<file path="config.mk">
export PLATFORM = ihp-sg13g2
export DESIGN_NAME = coin_dispenser
export DESIGN_NICKNAME = d
export VERILOG_FILES = /design/src/rtl/coin_dispenser_pkg.sv /design/src/rtl/coin_dispenser_hop_timer.sv /design/src/rtl/coin_dispenser.sv
export SDC_FILE = /design/constraint.sdc
export NUM_CORES = 1
export LEC_CHECK = 0
export BUFFER_PORTS_ARGS = -buffer_cell sg13g2_buf_2
export CORE_ASPECT_RATIO = 1.25
export CORE_MARGIN = 24
export CORE_UTILIZATION = 51
export DETAILED_ROUTE_END_ITERATION = 10
export GPL_TIMING_DRIVEN = 1
export PLACE_DENSITY = 0.78
export SKIP_CTS_REPAIR_TIMING = 1
export SYNTH_ARGS = -nofsm -noshare
export SYNTH_HDL_FRONTEND = slang
export SYNTH_HIERARCHICAL = 1
export SYNTH_SLANG_ARGS = --single-unit
</file>
<file path="constraint.sdc">
create_clock -name clk -period 1.6 [get_ports clk]
set_input_delay 0.16 -clock clk [delete_from_list [all_inputs] [get_ports clk]]
set_output_delay 0.16 -clock clk [all_outputs]
set_load 0.01 [all_outputs]
</file>
<file path="src/rtl/coin_dispenser_pkg.sv">
// Shared definitions for the coin dispenser: FSM states, coin values,
// error codes and the amount width.
package coin_dispenser_pkg;

    localparam int unsigned AMT_W = 8;

    typedef enum logic [2:0] {
        S_IDLE  = 3'd0,
        S_CHECK = 3'd1,
        S_EJECT = 3'd2,
        S_DONE  = 3'd3,
        S_ERR   = 3'd4
    } state_t;

    localparam logic [AMT_W-1:0] VAL_Q = AMT_W'(25);
    localparam logic [AMT_W-1:0] VAL_D = AMT_W'(10);
    localparam logic [AMT_W-1:0] VAL_N = AMT_W'(5);

    localparam logic [1:0] ERRC_NONE   = 2'b00;
    localparam logic [1:0] ERRC_AMOUNT = 2'b01;
    localparam logic [1:0] ERRC_SHORT  = 2'b10;
    localparam logic [1:0] ERRC_JAM    = 2'b11;

    // An amount is payable only if it is a whole number of nickels.
    function automatic logic amount_ok(input logic [AMT_W-1:0] a);
        return (a % VAL_N) == '0;
    endfunction

endpackage

</file>
<file path="src/rtl/coin_dispenser_hop_timer.sv">
// hop_timer: bounded wait counter for the hopper acknowledge.
// Ports:
//   clk, rstn : clock, async active-low reset
//   clear     : force the count to zero (held while not ejecting)
//   en        : count one unacknowledged cycle
//   expire    : current cycle is the ACK_TMO-th unacknowledged cycle
module hop_timer #(
    parameter int unsigned ACK_TMO = 255
) (
    input  logic clk,
    input  logic rstn,
    input  logic clear,
    input  logic en,
    output logic expire
);

    localparam int unsigned TW = (ACK_TMO < 2) ? 1 : $clog2(ACK_TMO + 1);
    localparam logic [TW-1:0] CNT_MAX  = TW'(ACK_TMO);
    localparam logic [TW-1:0] CNT_LAST = TW'(ACK_TMO - 1);

    logic [TW-1:0] cnt;
    logic [TW-1:0] cnt_nxt;

    // Saturating count; it only ever runs while the FSM sits in EJECT.
    always_comb begin
        cnt_nxt = cnt;
        if (clear) begin
            cnt_nxt = '0;
        end else if (en && (cnt != CNT_MAX)) begin
            cnt_nxt = cnt + TW'(1);
        end
    end

    // expire is registered alongside the count so it tracks cnt == ACK_TMO-1.
    always_ff @(posedge clk or negedge rstn) begin
        if (!rstn) begin
            cnt    <= '0;
            expire <= 1'b0;
        end else begin
            cnt    <= cnt_nxt;
            expire <= (cnt_nxt == CNT_LAST);
        end
    end

endmodule

</file>
<file path="src/rtl/coin_dispenser.sv">
// coin_dispenser: pays out change greedily (quarter, dime, nickel) from a
// loadable inventory, one coin per hopper handshake.
// Ports:
//   clk, rstn                : clock, async active-low reset
//   req, amount              : change request and amount in cents (IDLE only)
//   load, q_load/d_load/n_load : inventory load strobe and counts (IDLE only)
//   hop_ack                  : hopper confirms one coin ejected
//   q_out/d_out/n_out        : eject command, held until ack or timeout
//   busy, done, err          : status; done/err are one-cycle pulses
//   err_code                 : 01 bad amount, 10 shortfall, 11 jam
//   remaining                : cents still owed
//   q_cnt/d_cnt/n_cnt        : current inventory
module coin_dispenser
    import coin_dispenser_pkg::*;
#(
    parameter int unsigned CNT_W   = 6,
    parameter int unsigned ACK_TMO = 255
) (
    input  logic             clk,
    input  logic             rstn,
    input  logic             req,
    input  logic [AMT_W-1:0] amount,
    input  logic             load,
    input  logic [CNT_W-1:0] q_load,
    input  logic [CNT_W-1:0] d_load,
    input  logic [CNT_W-1:0] n_load,
    input  logic             hop_ack,
    output logic             q_out,
    output logic             d_out,
    output logic             n_out,
    output logic             busy,
    output logic             done,
    output logic             err,
    output logic [1:0]       err_code,
    output logic [AMT_W-1:0] remaining,
    output logic [CNT_W-1:0] q_cnt,
    output logic [CNT_W-1:0] d_cnt,
    output logic [CNT_W-1:0] n_cnt
);

    state_t state, state_nxt;

    logic             bad_amt, bad_amt_nxt;
    logic             q_out_nxt, d_out_nxt, n_out_nxt;
    logic             busy_nxt, done_nxt, err_nxt;
    logic [1:0]       err_code_nxt;
    logic [AMT_W-1:0] remaining_nxt;
    logic [CNT_W-1:0] q_cnt_nxt, d_cnt_nxt, n_cnt_nxt;

    logic tmr_clear;
    logic tmr_en;
    logic tmr_expire;

    // Timer is held clear outside EJECT so it starts from zero on entry.
    assign tmr_clear = (state != S_EJECT);
    assign tmr_en    = (state == S_EJECT) && !hop_ack;

    hop_timer #(
        .ACK_TMO (ACK_TMO)
    ) u_hop_timer (
        .clk    (clk),
        .rstn   (rstn),
        .clear  (tmr_clear),
        .en     (tmr_en),
        .expire (tmr_expire)
    );

    // Next-state and next-output logic.
    always_comb begin
        state_nxt     = state;
        bad_amt_nxt   = bad_amt;
        q_out_nxt     = q_out;
        d_out_nxt     = d_out;
        n_out_nxt     = n_out;
        err_code_nxt  = err_code;
        remaining_nxt = remaining;
        q_cnt_nxt     = q_cnt;
        d_cnt_nxt     = d_cnt;
        n_cnt_nxt     = n_cnt;

        unique case (state)
            S_IDLE: begin
                // A request takes precedence over a simultaneous load.
                if (req) begin
                    remaining_nxt = amount;
                    err_code_nxt  = ERRC_NONE;
                    bad_amt_nxt   = !amount_ok(amount);
                    state_nxt     = S_CHECK;
                end else if (load) begin
                    q_cnt_nxt = q_load;
                    d_cnt_nxt = d_load;
                    n_cnt_nxt = n_load;
                end
            end

            S_CHECK: begin
                // Greedy pick; a coin type is eligible only with stock left.
                if (bad_amt) begin
                    err_code_nxt = ERRC_AMOUNT;
                    state_nxt    = S_ERR;
                end else if ((remaining >= VAL_Q) && (q_cnt != '0)) begin
                    q_out_nxt = 1'b1;
                    state_nxt = S_EJECT;
                end else if ((remaining >= VAL_D) && (d_cnt != '0)) begin
                    d_out_nxt = 1'b1;
                    state_nxt = S_EJECT;
                end else if ((remaining >= VAL_N) && (n_cnt != '0)) begin
                    n_out_nxt = 1'b1;
                    state_nxt = S_EJECT;
                end else if (remaining == '0) begin
                    state_nxt = S_DONE;
                end else begin
                    err_code_nxt = ERRC_SHORT;
                    state_nxt    = S_ERR;
                end
            end

            S_EJECT: begin
                // An ack on the last allowed cycle still counts as a payout.
                if (hop_ack) begin
                    if (q_out) begin
                        remaining_nxt = remaining - VAL_Q;
                        q_cnt_nxt     = q_cnt - CNT_W'(1);
                    end else if (d_out) begin
                        remaining_nxt = remaining - VAL_D;
                        d_cnt_nxt     = d_cnt - CNT_W'(1);
                    end else if (n_out) begin
                        remaining_nxt = remaining - VAL_N;
                        n_cnt_nxt     = n_cnt - CNT_W'(1);
                    end
                    q_out_nxt = 1'b0;
                    d_out_nxt = 1'b0;
                    n_out_nxt = 1'b0;
                    state_nxt = S_CHECK;
                end else if (tmr_expire) begin
                    q_out_nxt    = 1'b0;
                    d_out_nxt    = 1'b0;
                    n_out_nxt    = 1'b0;
                    err_code_nxt = ERRC_JAM;
                    state_nxt    = S_ERR;
                end
            end

            S_DONE: state_nxt = S_IDLE;

            S_ERR: state_nxt = S_IDLE;

            default: state_nxt = S_IDLE;
        endcase

        // Status flags are registered copies of the state being entered.
        busy_nxt = (state_nxt != S_IDLE);
        done_nxt = (state_nxt == S_DONE);
        err_nxt  = (state_nxt == S_ERR);
    end

    // State and output registers.
    always_ff @(posedge clk or negedge rstn) begin
        if (!rstn) begin
            state     <= S_IDLE;
            bad_amt   <= 1'b0;
            q_out     <= 1'b0;
            d_out     <= 1'b0;
            n_out     <= 1'b0;
            busy      <= 1'b0;
            done      <= 1'b0;
            err       <= 1'b0;
            err_code  <= ERRC_NONE;
            remaining <= '0;
            q_cnt     <= '0;
            d_cnt     <= '0;
            n_cnt     <= '0;
        end else begin
            state     <= state_nxt;
            bad_amt   <= bad_amt_nxt;
            q_out     <= q_out_nxt;
            d_out     <= d_out_nxt;
            n_out     <= n_out_nxt;
            busy      <= busy_nxt;
            done      <= done_nxt;
            err       <= err_nxt;
            err_code  <= err_code_nxt;
            remaining <= remaining_nxt;
            q_cnt     <= q_cnt_nxt;
            d_cnt     <= d_cnt_nxt;
            n_cnt     <= n_cnt_nxt;
        end
    end

endmodule

</file>
==> results.sh, run 1 <==
export IMPL_outcome="finished, final reports clean"
export IMPL_synth_compound_area_share=0.222
export IMPL_grt_start_max_net_pins=9
export IMPL_fill_cells=602
export IMPL_finalNonFillerCells=522
export IMPL_area_delta_synth_final_pct=16.4
export IMPL_ys_seq_elements=46
export IMPL_ir_worst_vdd_v=0.0149
export IMPL_drive_gt1_frac=0.148
export IMPL_placementRows=30
export IMPL_grt_pass1_vias=3109
export IMPL_synth_comb_area_leader="simple AND/OR/NAND/NOR gates"
export IMPL_antenna_found_initial=0
export IMPL_netlist_area_um2=5680
export IMPL_fmax_mhz=691
export IMPL_r2r_start="d_cnt[0]$_DFFE_PN0P_"
export IMPL_leakagePower_nw=281
export IMPL_nWellTaps=0
export IMPL_arrival_ns=1.56
export IMPL_reg2reg_to="err_code[0]$_DFFE_PN0P_"
export IMPL_yosysMostFrequentCell="o21ai_1"
export IMPL_nets=553
export IMPL_ys_types=29
export IMPL_drtAntennaViolNets=0
export IMPL_reg2reg_slack_ns=0.15
export IMPL_grt_pass1_wl_um=20000
export IMPL_synth_top_cell_by_area="dfrbpq_1"
export IMPL_startpoint="d_cnt[0]$_DFFE_PN0P_"
export IMPL_p_total_w=0.00499
export IMPL_crit_end="err_code[0]$_DFFE_PN0P_"
export IMPL_synth_top_area_share=0.397
export IMPL_route_detailed_drc=0
export IMPL_clockRootBuffer="buf_4"
export IMPL_ios=65
export IMPL_finalCritPeriodShare=0.904
export IMPL_die_h_um=166
export IMPL_critPathKind="flop to flop"
export IMPL_cp_max_fo=6
export IMPL_final_seq_area_um2=2250
export IMPL_die_w_um=142
export IMPL_cts_max_level=3
export IMPL_initial_utilization=0.532
export IMPL_hold_viol_final=0
export IMPL_yosys_warnings=4
export IMPL_synth_main_ff_cell="dfrbpq_1"
export IMPL_cts_sinks=46
export IMPL_wl_per_cell_um=24.0
export IMPL_r2r_cells=7
export IMPL_cts_buffers=9
export IMPL_routabilityCongestion=0.513
export IMPL_cp_start_kind="flop"
export IMPL_drv_fanout=0
export IMPL_synth_mux_area_frac=0.0224
export IMPL_drt_wl_total_um=12500
export IMPL_dpl_hpwl_um=10300
export IMPL_vias=3308
export IMPL_synth_xor_area_frac=0.0153
export IMPL_core_um2=10700
export IMPL_cts_tree="built"
export IMPL_synth_area_leaders="dfrbpq_1, o21ai_1, a21oi_1, nor2_1, nor3_1"
export IMPL_slew_headroom=0.882
export IMPL_multi_input_comb_area_um2=3150
export IMPL_port_buffers=64
export IMPL_powerDensity_nw_per_um2=754
export IMPL_hold_path_class="input port to flop"
export IMPL_grt_setup_unrepaired="false"
export IMPL_synth_simple_area_share=0.295
export IMPL_grt_overflow_total=0
export IMPL_drt_iter0_markers=258
export IMPL_dr_pass1_iters=4
export IMPL_ys_seq_area_frac=0.397
export IMPL_tightest_slew_ns=0.296
export IMPL_synthTopCellsByCount="o21ai_1, dfrbpq_1, nor2_1"
export IMPL_vias_per_cell=6.34
export IMPL_clkLatencyLatePin_ns=0.23
export IMPL_setup_viol=0
export IMPL_clk_path_buf_depth=2
export IMPL_required_ns=1.71
export IMPL_final_min_clock_period_ns=1.45
export IMPL_setup_tns_final_ns=0
export IMPL_endpoint_kind="flop"
export IMPL_drv_slew=0
export IMPL_syn_nets=448
export IMPL_dieArea_um2=23600
export IMPL_synth_area_per_cell_um2=13.6
export IMPL_syn_inst=417
export IMPL_placed_cells=511
export IMPL_diodes=0
export IMPL_cap_violations=0
export IMPL_skew_ns=0.00476
export IMPL_cts_clk_slew_worst_paths_ns=0.05
export IMPL_grt_util_all_layers=0.0733
worst max-delay path: stages (launching register included):
cell and delay, ns:
dfrbpq_1 0.22, or3_1 0.22, or4_1 0.21, a221oi_1 0.15, nand3_1 0.16, nand2_1 0.09, nand3b_1 0.13, mux2_1 0.15
flip-flops by register name, summed over array words and instances, names as in the netlist, 2 cells and up:
signal and count:
d_cnt 6, err_code 2, n_cnt 6, q_cnt 6, remaining 8, state 2
u_hop_timer/cnt 8
how the worst min path moves through the flow:
stage / start / to / slack, ns / depth (start not counted)
3_3_place_gp: q_cnt[2]$_DFFE_PN0P_ / q_cnt[2]$_DFFE_PN0P_ / 0.30 / 2
3_5_place_dp: d_cnt[2]$_DFFE_PN0P_ / d_cnt[2]$_DFFE_PN0P_ / 0.30 / 2
4_1_cts: q_load[0] / q_cnt[0]$_DFFE_PN0P_ / 0.1 / 3
2_1_floorplan: rstn / bad_amt$_DFFE_PN0P_ / 0.26 / 0
6_report: q_load[0] / q_cnt[0]$_DFFE_PN0P_ / 0.10 / 3
5_1_grt: rstn / u_hop_timer/cnt[5]$_DFF_PN0_ / 0.1 / 1
per-stage QoR:
step,area (um^2),hold WS (ns),setup slack (ns),util
2_1_floorplan,5680,0.257,0.0218,-
3_3_place_gp,6470,0.296,0.238,0.606
3_5_place_dp,6470,0.296,0.176,0.606
4_1_cts,6610,0.0983,0.160,0.620
5_1_grt,6610,0.0975,0.00111,0.620
6_report,6610,0.104,0.153,0.620
layer usage:
layer | share of wire | wire length, um | up-vias | GRT usage
Metal4 | 0.036 | 456 | 3 | 0.000189
Metal3 | 0.41 | 5080 | 95 | 0.102
Metal2 | 0.56 | 6960 | 1478 | 0.201
Metal1 | - | - | 1732 | -
Metal5 | 0.0019 | 24 | - | 0
final cells by class:
cell class | instances | area share
Multi-Input combinational cell | 329 | 0.477
Clock inverter | 2 | 0.00165
Timing Repair Buffer | 113 | 0.142
Clock buffer | 9 | 0.0198
Inverter | 23 | 0.0189
Sequential cell | 46 | 0.341
power breakdown:
group	switching (W)	internal, W
combinational	0.00126	0.000853
sequential	0.000281	0.00214
clock	0.000244	0.000211
total	0.00178	0.00320
cell usage in the layout (no fill, tap or decap), drive strengths merged, types with 6 or more instances in the layout:
cell	count
a221oi	6
nor3	22
or2	6
nor2b	12
and4	6
buf	122
a22oi	17
dfrbpq	46
nand3	14
nand2	26
inv	25
and2	20
nand2b	18
o21ai	66
xnor2	6
a21oi	36
nor2	39
mux2	7
cells by family after synthesis:
kind of cell	count (synthesis)
AND/OR/NAND/NOR	186
flip-flops	46
buffers and inverters	42
AO/OA/AOI/OAI	130
XOR/XNOR	6
multiplexers	7
Power figures use the tool's default switching activity.
==> run 2, diff against run 1 <==
--- a/config.mk
+++ b/config.mk
@@ -8,10 +8,10 @@
 export BUFFER_PORTS_ARGS = -buffer_cell sg13g2_buf_2
 export CORE_ASPECT_RATIO = 1.25
 export CORE_MARGIN = 24
-export CORE_UTILIZATION = 51
+export CORE_UTILIZATION = 50
 export DETAILED_ROUTE_END_ITERATION = 10
 export GPL_TIMING_DRIVEN = 1
-export PLACE_DENSITY = 0.78
+export PLACE_DENSITY = 0.76
 export SKIP_CTS_REPAIR_TIMING = 1
 export SYNTH_ARGS = -nofsm -noshare
 export SYNTH_HDL_FRONTEND = slang
==> results.sh, run 2 (synthesis results as in run 1) <==
export IMPL_outcome="finished, final reports clean"
export IMPL_highest_layer="Metal4"
export IMPL_route_detailed_drc=0
export IMPL_drt_wl_total_um=12500
export IMPL_nWellTaps=0
export IMPL_drt_iter0_markers=268
export IMPL_cts_max_level=3
export IMPL_cts_buffers=9
export IMPL_area_delta_synth_final_pct=15.7
export IMPL_initial_utilization=0.527
export IMPL_fmax_mhz=684
export IMPL_hold_path_class="input port to flop"
export IMPL_finalCritPeriodShare=0.914
export IMPL_final_min_clock_period_ns=1.46
export IMPL_leakagePower_nw=290
export IMPL_final_seq_area_um2=2250
export IMPL_die_h_um=167
export IMPL_reg2reg_to="remaining[6]$_DFFE_PN0P_"
export IMPL_critPathKind="flop to flop"
export IMPL_cp_max_fo=5
export IMPL_cts_clk_slew_worst_paths_ns=0.05
export IMPL_grt_overflow_total=0
export IMPL_clkLatencyLatePin_ns=0.23
export IMPL_holdCritStartpoint="d_load[0]"
export IMPL_fill_cells=608
export IMPL_worstHoldPathCells=3
export IMPL_reg2reg_slack_ns=0.14
export IMPL_grt_setup_unrepaired="false"
export IMPL_drv_slew=0
export IMPL_cp_slowest_stage_delay_ns=0.23
export IMPL_r2r_cells=8
export IMPL_antenna_found_initial=0
export IMPL_postLayoutCellArea_um2=6570
export IMPL_vias=3343
export IMPL_multi_input_comb_area_um2=3150
export IMPL_port_buffers=64
export IMPL_reg_top3="remaining x8, u_hop_timer/cnt x8"
export IMPL_r2r_start="remaining[1]$_DFFE_PN0P_"
export IMPL_ios=65
export IMPL_arrival_ns=1.57
export IMPL_placementRows=30
export IMPL_required_ns=1.71
export IMPL_final_core_util=0.610
export IMPL_grt_util_all_layers=0.0730
export IMPL_grt_start_max_net_pins=9
export IMPL_routabilityCongestion=0.531
export IMPL_drtAntennaViolNets=0
export IMPL_drv_fanout=0
export IMPL_routed_wl_metal4_um=793
export IMPL_drive_gt1_frac=0.149
export IMPL_dieArea_um2=24000
export IMPL_grt_pass1_vias=3156
export IMPL_drt_metal2_wl_um=6650
export IMPL_crit_chain="buf_1, o21ai_1, nand2_1, mux2_1, o21ai_1, nand4_1, o21ai_1, a22oi_1"
export IMPL_setup_viol=0
export IMPL_tightest_slew_ns=0.324
export IMPL_skew_ns=0.00447
export IMPL_slew_headroom=0.871
export IMPL_cp_start_kind="flop"
export IMPL_placed_cell_area_um2=6430
export IMPL_wl_metal3_um=5090
export IMPL_whs_ns=0.0916
export IMPL_dpl_hpwl_um=10100
export IMPL_core_um2=10800
export IMPL_placed_cells=506
export IMPL_endpoint_kind="flop"
export IMPL_hold_end="d_cnt[0]$_DFFE_PN0P_"
export IMPL_nets=548
export IMPL_cts_sinks=46
export IMPL_ir_worst_vdd_v=0.00968
export IMPL_cts_tree="built"
export IMPL_dr_pass1_iters=4
export IMPL_cap_violations=0
export IMPL_die_w_um=143
export IMPL_setup_tns_final_ns=0
export IMPL_vias_per_cell=6.47
export IMPL_grt_pass1_wl_um=20100
export IMPL_finalNonFillerCells=517
export IMPL_wl_per_cell_um=24.2
export IMPL_clk_path_buf_depth=2
export IMPL_cp_slowest_cell="dfrbpq_1"
export IMPL_diodes=0
export IMPL_hold_viol_final=0
export IMPL_cpMostUsedCell="o21ai_1"
export IMPL_powerDensity_nw_per_um2=756
export IMPL_layout_commonest_cell="o21ai_1"
export IMPL_clockRootBuffer="buf_4"
export IMPL_layout_cells_most_common_list="o21ai_1, buf_2, dfrbpq_1"
run 2: worst max-delay path, delay by kind of cell, from the launching register on:
kind                   cells  cell delay [ns]
AO/OA/AOI/OAI              4             0.52
buffers and inverters      1             0.13
flip-flops                 1             0.23
multiplexers               1             0.14
AND/OR/NAND/NOR            2             0.31
run 2: how the worst max path moves through the flow:
stage,from,to,depth (start not counted)
5_1_grt,d_cnt[0]$_DFFE_PN0P_,err_code[0]$_DFFE_PN0P_,7
3_3_place_gp,d_cnt[0]$_DFFE_PN0P_,err_code[0]$_DFFE_PN0P_,7
6_report,remaining[1]$_DFFE_PN0P_,remaining[6]$_DFFE_PN0P_,8
2_1_floorplan,err$_DFF_PN0_,u_hop_timer/cnt[5]$_DFF_PN0_,10
3_5_place_dp,d_cnt[0]$_DFFE_PN0P_,err_code[0]$_DFFE_PN0P_,7
4_1_cts,d_cnt[0]$_DFFE_PN0P_,err_code[0]$_DFFE_PN0P_,7
run 2: cell type report:
type | instances | share of cell area
clock inverter | 2 | 0.00166
inverter | 23 | 0.0190
multi-input combinational | 329 | 0.479
timing repair buffer | 108 | 0.137
clock buffer | 9 | 0.0199
sequential | 46 | 0.343
run 2: metrics by stage:
step                setup WS (ns)  total power (W)
floorplan                  0.0218          0.00373
global placement            0.249          0.00447
detailed placement          0.186          0.00452
CTS                         0.171          0.00499
global route               0.0422          0.00533
finish                      0.137          0.00497
run 2: report_power, final:
group	switching, W	internal (W)
Combinational	0.00123	0.000844
Sequential	0.000293	0.00214
Clock	0.000249	0.000210
Total	0.00177	0.00320
run 2: layer usage:
layer   global-route usage  up-vias
Metal1                   -     1716
Metal2               0.200     1500
Metal3              0.0997      127
Metal4             0.00225        0
Metal5                   0        -
